==> src/rtl/btn_debounce.sv <==
`timescale 1ns/1ps
`default_nettype none
// ============================================================================
// btn_debounce: synchronises a raw push-button and debounces it into a
// registered level with one-cycle press/release pulses.
// Optional macro LONG_PRESS_EN adds a one-cycle long_press pulse.
// Revision: 1.0
// ============================================================================
module btn_debounce #(
  parameter int SYNC_STAGES       = 2,
  parameter int DEBOUNCE_CYCLES   = 16,
  parameter int LONG_PRESS_CYCLES = 64
) (
  input  logic clk,
  input  logic rstbtn_n,
  input  logic btn_raw,
  output logic btn_level,
  output logic btn_press,
  output logic btn_release,
  output logic long_press
);

  localparam int CNT_W  = $clog2(DEBOUNCE_CYCLES + 1);
  localparam int HOLD_W = $clog2(LONG_PRESS_CYCLES + 1);
  localparam logic [CNT_W-1:0] CNT_LAST = CNT_W'(DEBOUNCE_CYCLES - 1);

  typedef enum logic [1:0] {
    IDLE         = 2'd0,
    PRESS_WAIT   = 2'd1,
    PRESSED      = 2'd2,
    RELEASE_WAIT = 2'd3
  } state_t;

  logic [SYNC_STAGES-1:0] sync_q, sync_d;
  logic                   sync_out;
  state_t                 state_q, state_d;
  logic [CNT_W-1:0]       cnt_q, cnt_d;
  logic                   level_q, level_d;
  logic                   press_q, press_d;
  logic                   release_q, release_d;

  always_comb sync_d = {sync_q[SYNC_STAGES-2:0], btn_raw};
  assign sync_out = sync_q[SYNC_STAGES-1];

  always_comb begin
    state_d   = state_q;
    cnt_d     = cnt_q;
    level_d   = level_q;
    press_d   = 1'b0;
    release_d = 1'b0;
    case (state_q)
      IDLE: begin
        level_d = 1'b0;
        if (sync_out) begin
          state_d = PRESS_WAIT;
          cnt_d   = '0;
        end
      end
      PRESS_WAIT: begin
        level_d = 1'b0;
        if (!sync_out) begin
          state_d = IDLE;
          cnt_d   = '0;
        end else if (cnt_q == CNT_LAST) begin
          state_d = PRESSED;
          cnt_d   = '0;
          level_d = 1'b1;
          press_d = 1'b1;
        end else begin
          cnt_d = cnt_q + CNT_W'(1);
        end
      end
      PRESSED: begin
        level_d = 1'b1;
        if (!sync_out) begin
          state_d = RELEASE_WAIT;
          cnt_d   = '0;
        end
      end
      RELEASE_WAIT: begin
        level_d = 1'b1;
        if (sync_out) begin
          state_d = PRESSED;
          cnt_d   = '0;
        end else if (cnt_q == CNT_LAST) begin
          state_d   = IDLE;
          cnt_d     = '0;
          level_d   = 1'b0;
          release_d = 1'b1;
        end else begin
          cnt_d = cnt_q + CNT_W'(1);
        end
      end
      default: begin
        state_d = IDLE;
        cnt_d   = '0;
        level_d = 1'b0;
      end
    endcase
  end

  always_ff @(posedge clk) begin
    if (!rstbtn_n) begin
      sync_q    <= '0;
      state_q   <= IDLE;
      cnt_q     <= '0;
      level_q   <= 1'b0;
      press_q   <= 1'b0;
      release_q <= 1'b0;
    end else begin
      sync_q    <= sync_d;
      state_q   <= state_d;
      cnt_q     <= cnt_d;
      level_q   <= level_d;
      press_q   <= press_d;
      release_q <= release_d;
    end
  end

  assign btn_level   = level_q;
  assign btn_press   = press_q;
  assign btn_release = release_q;

`ifdef LONG_PRESS_EN
  localparam logic [HOLD_W-1:0] HOLD_MAX  = HOLD_W'(LONG_PRESS_CYCLES);
  localparam logic [HOLD_W-1:0] HOLD_LAST = HOLD_W'(LONG_PRESS_CYCLES - 1);

  logic [HOLD_W-1:0] hold_q, hold_d;
  logic              long_q, long_d;
  logic              holding;

  // Hold time accrues over the whole accepted press, bounces included.
  always_comb begin
    holding = (state_q == PRESSED) || (state_q == RELEASE_WAIT);
    hold_d  = hold_q;
    long_d  = 1'b0;
    if (press_d || !holding) begin
      hold_d = '0;
    end else if (hold_q != HOLD_MAX) begin
      hold_d = hold_q + HOLD_W'(1);
      long_d = (hold_q == HOLD_LAST);
    end
  end

  always_ff @(posedge clk) begin
    if (!rstbtn_n) begin
      hold_q <= '0;
      long_q <= 1'b0;
    end else begin
      hold_q <= hold_d;
      long_q <= long_d;
    end
  end

  assign long_press = long_q;
`else
  logic [31:0] unused_hold_w;
  assign unused_hold_w = HOLD_W;
  assign long_press    = 1'b0;
`endif

endmodule
`default_nettype wire

==> config.mk <==
export PLATFORM = ihp-sg13g2
export DESIGN_NAME = btn_debounce
export DESIGN_NICKNAME = d
export VERILOG_FILES = /design/src/rtl/btn_debounce.sv
export SDC_FILE = /design/constraint.sdc
export NUM_CORES = 1
export LEC_CHECK = 0
export BUFFER_PORTS_ARGS = -buffer_cell sg13g2_buf_2
export CORE_AREA = 22 22 85 88
export DETAILED_ROUTE_END_ITERATION = 8
export DIE_AREA = 0 0 107 110
export GPL_ROUTABILITY_DRIVEN = 0
export GPL_TIMING_DRIVEN = 0
export HOLD_SLACK_MARGIN = 0.06
export PLACE_DENSITY = 0.39
export SLEW_MARGIN = 20
export SYNTH_ARGS = -nofsm -noshare
export SYNTH_HDL_FRONTEND = slang
export SYNTH_SLANG_ARGS = --single-unit
export TNS_END_PERCENT = 100
==> constraint.sdc <==
create_clock -name clk -period 0.9 [get_ports clk]
set_clock_uncertainty 0.1 [all_clocks]
set_input_delay 0 -clock clk [delete_from_list [all_inputs] [get_ports clk]]
set_output_delay 0 -clock clk [all_outputs]
set_load 0.01 [all_outputs]
# After elaboration in Yosys (flattened, before gate mapping)
# Cells that the tools add are included.
# Widths: inputs -> output; s select.
word_totals:
  ff_bits: 12
  in_bits: 3
  output_inout_bits: 4
op_classes:
  add_sub_neg: 1
  eq_ne: 8
  mux: 18
  n_bitwise: 2
  n_reduce_logical: 5
ops:
  columns: ["op", "n"]
  rows:
  - ["$mux 5", 5]
  - ["$pmux 5 s4", 1]
  - ["$mux 2", 6]
  - ["$pmux 2 s4", 1]
  - ["$ne 3x3->1 const B", 2]
  - ["$add 5x1->5 const B", 1]
  - ["$eq 5x4->1 const B", 1]
  - ["$eq 2x2->1 const B", 2]
  - ["$mux 1", 4]
  - ["$ne 2x2->1 const B", 2]
  - ["$pmux 1 s4", 1]
  - ["$reduce_and 2->1", 2]
  - ["$reduce_and 4->1", 1]
  - ["$reduce_or 3->1", 1]
  - ["$eq 2x1->1 const B", 1]
  - ["$logic_not 2->1", 1]
  - ["$not 1->1", 2]

# Logic depth before layout (Yosys ltp)
# Gate-level depths: netlist of the first run.
logic_depth:
  depth_word: 4
  mapped_depth: 4
  mapped_depth_nobuf: 4

# Worst setup path before layout of the first run
# Ideal clock, no wire load.
synth_timing:
  path_kind: "reg-to-reg"
  from: "register cnt_q[1]"
  to: "register level_q (netlist: btn_level)"
  arrival_ns: 0.712
  slack_ns: -0.033
  stages_incl_launch_ff: 5
  path_buffers: 0
  synth_period_minus_slack_ns: 0.933
  cell_sequence: "dfrbpq_1 nand4_1 nor3_2 mux2_1 nor2_1"
synth_via:
  elab_chain_len: 4
  elab_cells_between_ends: 6
synth_rtl:
  columns: ["item", "line", "source"]
  rows:
  - ["start, declared", "37", "logic [CNT_W-1:0] cnt_q, cnt_d;"]
  - ["start signal, assigned", "113", "cnt_q <= cnt_d;"]
  - ["$eq 5x4->1 (*)", "64, 85", null]
  - ["$mux 1, on equally long branches", "85, 64", null]
  - ["$mux 1, on equally long branches", "82, 61", null]
  - ["$pmux 1 s4 (*)", "51", "case (state_q)"]
  - ["end signal, assigned", "114", "level_q <= level_d;"]
  - ["end, declared", "38", "logic level_q, level_d;"]
# Mark *: on every way between the ends. The rest lies on a longest branch, timed or not.
# A chain may end at the register's enable or synchronous reset.

# Worst setup path after layout of the first run
layout_timing:
  from: "register cnt_q[1]"
  to: "register state_q[1]"
layout_via:
  elab_chain_len: 3
  elab_cells_between_ends: 4
layout_rtl:
  columns: ["item", "line", "source"]
  rows:
  - ["$eq 5x4->1 (*)", "64, 85", null]
  - ["$ne 3x3->1 (no line)", null, null]
  - ["$reduce_and 4->1 (no line) (*)", null, null]
  - ["end signal, assigned", "112", "state_q <= state_d;"]
  - ["end, declared", "36", "state_t state_q, state_d;"]
# Marked as above.

==> results of run 1 <==
[worst max path at each step]
stage	end	slack, ps	depth (start not counted)
after floorplan	btn_level$_SDFF_PN0_	-10	4
after global placement	cnt_q[2]$_SDFFE_PN0P_	-130	4
after detailed placement	cnt_q[2]$_SDFFE_PN0P_	-100	4
after CTS	state_q[1]$_SDFFE_PN0P_	-100	4
after global routing	btn_press$_SDFF_PN0_	-190	5
final	state_q[1]$_SDFFE_PN0P_	-100	4
[per-layer routing]
| layer | share of wire [%] | global-route usage (%) | vias up |
|---|---|---|---|
| Metal4 | 2.1 | 0 | 0 |
| Metal3 | 36 | 2.74 | 8 |
| Metal1 | - | - | 248 |
| Metal5 | 0 | 0 | - |
| Metal2 | 62 | 6.33 | 185 |
[per-stage QoR]
step	power (mW)	worst slack, ps	setup TNS, ps
after floorplan	0.754	-14.8	-29.7
after global placement	0.761	-126	-714
after detailed placement	0.761	-96.1	-516
after CTS	0.957	-98.7	-512
after global routing	0.990	-188	-1040
final	0.951	-102	-438
[final cells by class]
class / count / area, um^2
Buffer: 1 / 7.26
Clock buffer: 4 / 34.5
Fill cell: 286 / 2690
Inverter: 5 / 27.2
Multi-Input combinational cell: 35 / 381
Sequential cell: 12 / 601
Tie cell: 13 / 94.3
Timing Repair Buffer: 22 / 201
[sequential cells by signal (all words and copies together), names as in the netlist]
name,flops
btn_level,1
btn_press,1
btn_release,1
cnt_q,5
state_q,2
sync_q,2
[cell families after synthesis]
logic type                after synthesis  share of synthesized area (%)
DFF                                    12                           59.3
and+or+nand+nor                        24                           21.4
xor gates and xnor gates                5                           7.33
AOI/OAI and AO/OA                       5                           5.12
buffers and inverters                   6                           3.48
muxes                                   1                           1.83
other                                   2                           1.47
[power by group]
part / total, mW / internal, mW / switching (mW)
logic: 0.0375 / 0.0166 / 0.0208
registers: 0.724 / 0.721 / 0.00256
clock network: 0.190 / 0.0792 / 0.111
[worst reg2reg max path: cells and delay by family, from the launching register on]
kind	cells	stage delay (ps)
muxes	1	200
DFF	1	210
and+or+nand+nor	3	380
[cell usage in the layout, fill, tap and decap left out, types with 3 or more instances in the layout]
| master | n |
|---|---|
| buf_1 | 13 |
| tiehi | 12 |
| buf_2 | 11 |
| dfrbpq_2 | 7 |
| nor2_1 | 6 |
| inv_1 | 5 |
| dfrbpq_1 | 5 |
| xnor2_1 | 3 |
| nand3_1 | 3 |
| a22oi_1 | 3 |
| nor3_2 | 3 |
| and2_1 | 3 |
| dlygate4sd3_1 | 3 |
[what timing repair did]
item / 4_1_cts / 5_1_grt
setup buffers: 13 / 4
pin swaps: 3 / 6
endpoints found under the hold margin: 12 / 11
hold buffers: 2 / 1
setup endpoints to repair: 9 / 10
resized for setup: 5 / 5
==> metrics.csv, run 1 <==
metric,value,unit
outcome,"complete, but fails checks",
failing checks,"negative hold slack, negative setup slack",
Post-Layout Inst Area,0.00135,mm^2
worst r2r src,cnt_q[1]$_SDFFE_PN0P_,
DR WL/cell,17.7,um
Worst Setup SP,cnt_q[1]$_SDFFE_PN0P_,
DPL Wire Length,981,um
Die Width,107,um
die area,0.0118,mm^2
All-Layer GR Usage,2.17,%
Post-synth top flop,dfrbpq_1,
Hold Path Cell Cnt,3,
Max Cap Viol,0,
initial antenna violation count,0,
DIE HEIGHT,110,um
Hold Crit Endpoint,btn_release$_SDFF_PP0_,
Worst R2R End,state_q[1]$_SDFFE_PN0P_,
largest area contributor in the netlist,dfrbpq_1,
Hold WC Path Type,input pin to register,
critical path endpoint category,register,
Worst-path clk slew,70,ps
number of buffers added on ports,5,
nets,96,
tapcell count,0,
most instantiated cells after synthesis,"dfrbpq_1, nor2_1, inv_1, nor3_1",
Detail Route Antenna Nets,0,
Layout Area Growth over Synthesis,35.9,%
critical path cell sequence,"nand4_1, nor3_2, mux2_1, nor2_1",
synth warn,1,
R2R Setup Slk,-100,ps
worst rel slew slack,91.9,%
Initial Util,24.5,%
Netlist cell types,19,
Max rail drop VDD,2.48,mV
unrepaired setup endpoints after global routing,yes,
Mapped Cells,55,
setup violators final,8,
I/O pin cnt,7,
most numerous cell in the Yosys netlist,dfrbpq_1,
crit start category,register,
Total Wirelength,1.63,mm
R2R depth,4,
Critical-path top delay cell,dfrbpq_2,
Hold Fails Final Rpt,2,
drt pass-1 iters,3,
hold_sp,rstbtn_n,
synth top area cells,"dfrbpq_1, nor2_1, xnor2_1, nor3_1, a22oi_1",
Hold Slack,-85.6,ps
share of the synthesized area in the top cell type,59.3,%
register area share after synthesis,59.3,%
routed vias,441,
max-fanout violation count,0,
WP buf/inv,0,
Core Area,0.00404,mm^2
slew of the pin with the lowest slew margin,203,ps
Seq cells post-synth,12,
Pins Over Slew Limit,0,
Crit Path Max Fanout,2,
H-tree Lvls,1,
Metal4 WL post-DR,35,um
CP Class,register to register,
CP max stage delay,210,ps
Detailed Route Iter0 Violations,23,
vias in the first global route,466,
# placed instances,71,
Period minus WS final,1000,ps
Clock Sinks,12,
TritonCTS clock tree,built,
Worst-Skew Late Latency,170,ps
Via density,4.79,
Routed Metal3 length,586,um
DP Area,0.00112,mm^2
pin count of the biggest net entering global routing,9,
first-pass GRT wire length,2.69,mm
CTS buffer count,3,
Leak Pwr,169,nW
grt ovf,0,
Power Density,707,mW/mm^2
fraction of layout cells with a size suffix above 1,27.2,%
"Req. time, crit path",840,ps
final core occ,33.3,%
clock root buffer,buf_2,
wl on Metal2,1.01,mm
Avg Synthesized Cell Area,18.0,um^2
"CP delay by family, top",simple AND/OR/NAND/NOR gates,
worst path arrival time,950,ps
FP Rows,17,
CTS Buffer Depth,2,
Residual DRC,0,
final cell count without fillers,92,
Final Cycle Share,111,%
netlist area before placement,991,um^2
fmax,998,MHz
# diodes,0,
post-route worst setup slack,-102,ps
No activity file was read; power rests on OpenSTA's default activity.
==> run 2, diff against run 1 <==
--- a/config.mk
+++ b/config.mk
@@ -6,9 +6,9 @@
 export NUM_CORES = 1
 export LEC_CHECK = 0
 export BUFFER_PORTS_ARGS = -buffer_cell sg13g2_buf_2
-export CORE_AREA = 22 22 85 88
+export CORE_AREA = 30 30 93 96
 export DETAILED_ROUTE_END_ITERATION = 8
-export DIE_AREA = 0 0 107 110
+export DIE_AREA = 0 0 123 126
 export GPL_ROUTABILITY_DRIVEN = 0
 export GPL_TIMING_DRIVEN = 0
 export HOLD_SLACK_MARGIN = 0.06
==> run 2 against run 1 <==
  * The flow finishes with violations (negative setup slack)
  * Non-clock buffer count shrank 3
  * Clock power barely moved
  * Power grew 0.85%
  * Combinational power rose by 17%
  * Fmax grew 3.4%
  * Worst hold slack improved by 280 ps
  * Via count shrank 6.3%
  * Worst setup slack improved by 33 ps
  * First-iteration DRC count increased to 2.6 times the previous value
  * Clock-buffer cell count unchanged
  * Cell area fell by 0.13%
  * Global-route usage is 0.64 points lower
==> metrics.csv, run 2 (synthesized netlist as in run 1, its figures left out) <==
metric,value,unit,change
"Req. time, crit path",860,ps,was 840 ps
vias in the first global route,428,,was 466
Worst-path clk slew,70,ps,about the same
critical path cell sequence,"nand4_1, nor3_2, mux2_1, nor2_2",,"was nand4_1, nor3_2, mux2_1, nor2_1"
Sw Ratio,14.1,%,about the same
Sequential Power Share,75.5,%,was 76.1%
Period minus WS final,970,ps,was 1000 ps
worst rel slew slack,94.4,%,was 91.9%
drt pass-1 iters,3,,unchanged
All-Layer GR Usage,1.53,%,was 2.17%
WP buf/inv,0,,unchanged
"CP delay by family, top",simple AND/OR/NAND/NOR gates,,unchanged
DIE HEIGHT,126,um,was 110 um
Worst-Skew Late Latency,170,ps,about the same
clock root buffer,buf_2,,unchanged
Critical-path top delay cell,mux2_1,,was dfrbpq_2
critical path endpoint category,register,,unchanged
Hold Fails Final Rpt,0,,was 2
initial antenna violation count,0,,unchanged
Initial Util,24.7,%,was 24.5%
setup violators final,6,,was 8
max FFs per register,5,,unchanged
Final Cycle Share,108,%,was 111%
outcome,"complete, but fails checks",,unchanged
Layout Area Growth over Synthesis,35.7,%,was 35.9%
Pins Over Slew Limit,0,,unchanged
Hold Slack,192,ps,was -85.6 ps
CTS buffer count,3,,unchanged
FP Rows,17,,unchanged
Total Wirelength,1.57,mm,was 1.63 mm
H-tree Lvls,1,,unchanged
pin count of the biggest net entering global routing,9,,unchanged
number of buffers added on ports,5,,unchanged
worst path arrival time,930,ps,was 950 ps
Via density,4.64,,was 4.79
crit start category,register,,unchanged
most frequent cells in the layout,"tiehi, buf_1, buf_2",,"was buf_1, tiehi, buf_2"
# diodes,0,,unchanged
fmax,1030,MHz,was 998 MHz
die area,0.0155,mm^2,was 0.0118 mm^2
grt ovf,0,,unchanged
CP max stage delay,220,ps,was 210 ps
P_sw,135,uW,was 134 uW
Hold WC Path Type,register to register,,was input pin to register
Leak Pwr,170,nW,was 169 nW
"most common cell after layout, fill and taps aside",tiehi,,was buf_1
"Most flops, register",cnt_q,,unchanged
Residual DRC,0,,unchanged
Die Width,123,um,was 107 um
Max Cap Viol,0,,unchanged
failing checks,negative setup slack,,"was negative hold slack, negative setup slack"
DR WL/cell,17.6,um,was 17.7 um
fraction of layout cells with a size suffix above 1,22.5,%,was 27.2%
Crit Path Max Fanout,3,,was 2
routed vias,413,,was 441
nets,93,,was 96
post-route worst setup slack,-69.6,ps,was -102 ps
total design power,959,uW,was 951 uW
Top Registers,"cnt_q: 5 flops, state_q: 2 flops, sync_q: 2 flops",,unchanged
clock share of power,19.9,%,was 20.0%
Core Area,0.00401,mm^2,was 0.00404 mm^2
DPL Wire Length,1.04,mm,was 981 um
max-fanout violation count,0,,unchanged
combinational group share of total power,4.6,%,was 3.9%
unrepaired setup endpoints after global routing,yes,,unchanged
Detailed Route Iter0 Violations,59,,was 23
CTS Buffer Depth,2,,unchanged
first-pass GRT wire length,2.52,mm,was 2.69 mm
Detail Route Antenna Nets,0,,unchanged
Clock Sinks,12,,unchanged
tapcell count,0,,unchanged
Max rail drop VDD,2.53,mV,was 2.48 mV
I/O pin cnt,7,,unchanged
TritonCTS clock tree,built,,unchanged
CP Class,register to register,,unchanged
slew of the pin with the lowest slew margin,141,ps,was 203 ps
Power Density,714,mW/mm^2,was 707 mW/mm^2
Internal Power,824,uW,was 817 uW
==> run 2: routing by layer <==
layer | up-vias | global-route usage, % | routed length (um)
Metal1 | 243 | - | -
Metal2 | 166 | 4.33 | 945
Metal3 | 4 | 2.07 | 602
Metal4 | 0 | 0 | 19
Metal5 | - | 0 | 0
==> run 2: timing repair <==
item | 4_1_cts | 5_1_grt
hold buffers | 3 | 3
gates resized for setup | 3 | 3
pin swaps | 4 | 2
setup endpoints to repair | 9 | 10
cloned | 0 | 0
hold endpoints to repair | 12 | 5
setup buffers | 8 | 0
==> run 2: final cells by class <==
class / instances / area, um^2
Fill cell: 276 / 2670
Sequential cell: 12 / 597
Multi-Input combinational cell: 35 / 365
Timing Repair Buffer: 19 / 218
Tie cell: 13 / 94.3
Clock buffer: 4 / 34.5
Inverter: 5 / 29.0
Buffer: 1 / 7.26
==> run 2: through the flow <==
| stage | setup TNS (ps) | worst slack, ps | instance area, um^2 | cells | util (%) |
|---|---|---|---|---|---|
| detailed placement | -515 | -101 | 1120 | 71 | 28.0 |
| finish | -256 | -69.6 | 1340 | 89 | 33.5 |
| floorplan | -29.7 | -14.8 | 1080 | 66 | - |
| global placement | -692 | -115 | 1120 | 71 | 28.0 |
| global route | -748 | -136 | 1340 | 89 | 33.5 |
| CTS | -440 | -112 | 1290 | 86 | 32.1 |
==> run 2: tightest hold or removal path: cells and delay by family, from the launching register on <==
| kind | cells | cell delay (ps) |
|---|---|---|
| flops | 1 | 200 |
| simple gates | 1 | 40 |
| buf+inv | 1 | 30 |
==> run 2: path summary, 6_finish.rpt <==
check / startpoint / end / slack (ps) / depth (start not counted)
max: cnt_q[3]$_SDFFE_PN0P_ / state_q[1]$_SDFFE_PN0P_ / -70 / 4
min: cnt_q[4]$_SDFFE_PN0P_ / cnt_q[4]$_SDFFE_PN0P_ / 190 / 2
max reg2reg: cnt_q[3]$_SDFFE_PN0P_ / state_q[1]$_SDFFE_PN0P_ / -70 / 4
min reg2reg: cnt_q[4]$_SDFFE_PN0P_ / cnt_q[4]$_SDFFE_PN0P_ / 190 / 2
==> run 2: power by group through the flow <==
| stage | logic (mW) | clock network [mW] | registers (mW) |
|---|---|---|---|
| after detailed placement | 0.0232 | 0 | 0.738 |
| final | 0.0440 | 0.191 | 0.724 |
| after CTS | 0.0346 | 0.203 | 0.722 |
| after floorplan | 0.0167 | 0 | 0.737 |
| after global routing | 0.0493 | 0.223 | 0.721 |
| after global placement | 0.0239 | 0 | 0.738 |
==> run 3, diff against run 2 <==
--- a/config.mk
+++ b/config.mk
@@ -12,7 +12,7 @@
 export GPL_ROUTABILITY_DRIVEN = 0
 export GPL_TIMING_DRIVEN = 0
 export HOLD_SLACK_MARGIN = 0.06
-export PLACE_DENSITY = 0.39
+export PLACE_DENSITY = 0.38
 export SLEW_MARGIN = 20
 export SYNTH_ARGS = -nofsm -noshare
 export SYNTH_HDL_FRONTEND = slang
==> constraint.sdc (replaced) <==
create_clock -name clk -period 1.1 [get_ports clk]
set_clock_uncertainty 0.1 [all_clocks]
set_input_delay 0 -clock clk [delete_from_list [all_inputs] [get_ports clk]]
set_output_delay 0 -clock clk [all_outputs]
set_load 0.01 [all_outputs]
==> run 3 against run 2 <==
  * The flow now finishes without violations
  * Worst setup slack better by 130 ps
  * First-iteration DRC count down 85%
  * Via count down 3.1%
  * Cell area down 5.8%
  * Non-clock buffer count down 4
  * Global-route usage down 0.17 points
  * Cell count down 5.6%
  * Largest cell class unchanged
  * Critical path type unchanged
  * Highest routed layer unchanged
  * Clock power down 25%
==> metrics.csv, run 3 (synthesized netlist as in run 1, its figures left out) <==
metric,value,unit,change
Hold Crit Endpoint,sync_q[1]$_SDFF_PN0_,,was cnt_q[4]$_SDFFE_PN0P_
tapcell count,0,,unchanged
global-route Metal2 utilization,3.41,%,was 4.33%
grt ovf,0,,unchanged
Crit Path Max Fanout,5,,was 3
Detailed Route Iter0 Violations,9,,was 59
# diodes,0,,unchanged
TritonCTS clock tree,built,,unchanged
DPL Wire Length,1.05,mm,was 1.04 mm
drt pass-1 iters,3,,unchanged
Hold Slack,169,ps,was 192 ps
Power Density,603,mW/mm^2,was 714 mW/mm^2
total design power,764,uW,was 959 uW
nets,89,,was 93
clock root buffer,buf_2,,unchanged
setup TNS,0,ps,was -256 ps
Detail Route Antenna Nets,0,,unchanged
Hold WC Path Type,register to register,,unchanged
DP Area,0.00112,mm^2,about the same
Core Area,0.00401,mm^2,unchanged
CTS Buffer Depth,2,,unchanged
Hold Path Cell Cnt,1,,was 2
unrepaired setup endpoints after global routing,yes,,unchanged
max-fanout violation count,0,,unchanged
I/O pin cnt,7,,unchanged
Critical-path top delay cell,dfrbpq_2,,was mux2_1
"Req. time, crit path",1040,ps,was 860 ps
All-Layer GR Usage,1.35,%,was 1.53%
Worst R2R End,state_q[1]$_SDFFE_PN0P_,,unchanged
Pins Over Slew Limit,0,,unchanged
GR peak layer,Metal2,,unchanged
hold_sp,sync_q[0]$_SDFF_PN0_,,was cnt_q[4]$_SDFFE_PN0P_
max FFs per register,5,,unchanged
Via density,4.76,,was 4.64
Post-Place Worst Slack,56.2,ps,was -101 ps
"Most flops, register",cnt_q,,unchanged
critical path endpoint category,register,,unchanged
Worst-path clk slew,70,ps,about the same
grt Metal3 use,2.16,%,was 2.07%
Top Registers,"cnt_q: 5 flops, state_q: 2 flops, sync_q: 2 flops",,unchanged
Initial Util,24.7,%,unchanged
DR WL/cell,17.6,um,about the same
setup violators final,0,,was 6
post-route worst setup slack,62.1,ps,was -69.6 ps
first-pass GRT wire length,2.22,mm,was 2.52 mm
Layout Area Growth over Synthesis,27.8,%,was 35.7%
CP max stage delay,230,ps,was 220 ps
pin count of the biggest net entering global routing,9,,unchanged
DIE HEIGHT,126,um,unchanged
Leak Pwr,175,nW,was 170 nW
FP Rows,17,,unchanged
initial antenna violation count,0,,unchanged
Die Width,123,um,unchanged
critical path cell sequence,"nand4_1, nor3_2, mux2_1, nor2_1",,"was nand4_1, nor3_2, mux2_1, nor2_2"
final core occ,31.6,%,was 33.5%
Final Cycle Share,94.4,%,was 108%
routed vias,400,,was 413
Max rail drop VDD,1.43,mV,was 2.53 mV
Period minus WS final,1040,ps,was 970 ps
Total Wirelength,1.48,mm,was 1.57 mm
crit start category,register,,unchanged
R2R Setup Slk,60,ps,was -70 ps
vias in the first global route,391,,was 428
worst rel slew slack,93.5,%,was 94.4%
Metal4 usage,0,%,unchanged
most frequent cells in the layout,"tiehi, dfrbpq_1, buf_2",,"was tiehi, buf_1, buf_2"
fraction of layout cells with a size suffix above 1,17.9,%,was 22.5%
Worst-Skew Late Latency,170,ps,about the same
Residual DRC,0,,unchanged
"most common cell after layout, fill and taps aside",tiehi,,unchanged
CTS buffer count,3,,unchanged
number of buffers added on ports,5,,unchanged
fmax,964,MHz,was 1030 MHz
Post-Layout Inst Area,0.00127,mm^2,was 0.00134 mm^2
CP Class,register to register,,unchanged
final cell count without fillers,84,,was 89
Clock Sinks,12,,unchanged
Max Cap Viol,0,,unchanged
outcome,completed,,"was complete, but fails checks"
H-tree Lvls,1,,unchanged
# placed instances,71,,unchanged
slew of the pin with the lowest slew margin,162,ps,was 141 ps
R2R depth,4,,unchanged
Hold Fails Final Rpt,0,,unchanged
worst r2r src,cnt_q[1]$_SDFFE_PN0P_,,was cnt_q[3]$_SDFFE_PN0P_
worst path arrival time,980,ps,was 930 ps
die area,0.0155,mm^2,unchanged
==> run 3: how the worst max path moves through the flow <==
| stage | from | to | slack (ps) | cells after the start |
|---|---|---|---|---|
| finish | cnt_q[1]$_SDFFE_PN0P_ | state_q[1]$_SDFFE_PN0P_ | 60 | 4 |
| CTS | cnt_q[1]$_SDFFE_PN0P_ | state_q[1]$_SDFFE_PN0P_ | 20 | 4 |
| global route | cnt_q[3]$_SDFFE_PN0P_ | btn_level$_SDFF_PN0_ | -10 | 4 |
| global placement | cnt_q[1]$_SDFFE_PN0P_ | state_q[1]$_SDFFE_PN0P_ | 50 | 4 |
| detailed placement | cnt_q[1]$_SDFFE_PN0P_ | state_q[1]$_SDFFE_PN0P_ | 60 | 4 |
| floorplan | cnt_q[1]$_SDFFE_PN0P_ | btn_level$_SDFF_PN0_ | 170 | 4 |
==> run 3: cell type report <==
cell class / instances / area [um^2]
Fill cell: 273 / 2740
Sequential cell: 12 / 595
Multi-Input combinational cell: 35 / 354
Timing Repair Buffer: 15 / 161
Tie cell: 13 / 94.3
Clock buffer: 3 / 27.2
Inverter: 5 / 27.2
Buffer: 1 / 7.26
==> run 3: power breakdown <==
part	internal, mW	total [mW]	switching, mW
combinational	0.0144	0.0300	0.0155
sequential	0.589	0.592	0.00216
clock	0.0547	0.143	0.0877
total	0.659	0.764	0.105
==> run 3: critical path, delay by kind of cell (launching register included) <==
kind	cells	cell delay, ps
flip-flops	1	230
multiplexers	1	200
AND/OR/NAND/NOR	3	390
==> run 3: layer usage <==
| layer | wire length (um) | up-vias |
|---|---|---|
| Metal3 | 634 | 4 |
| Metal2 | 835 | 162 |
| Metal5 | 0 | - |
| Metal4 | 7 | 0 |
| Metal1 | - | 234 |
==> run 3: timing repair <==
item                                    in CTS  in global routing
gates resized for setup                      0                  4
hold buffers                                 3                  0
setup buffers                                0                  7
endpoints found under the hold margin       12                  0
endpoints found under the setup margin       0                  5
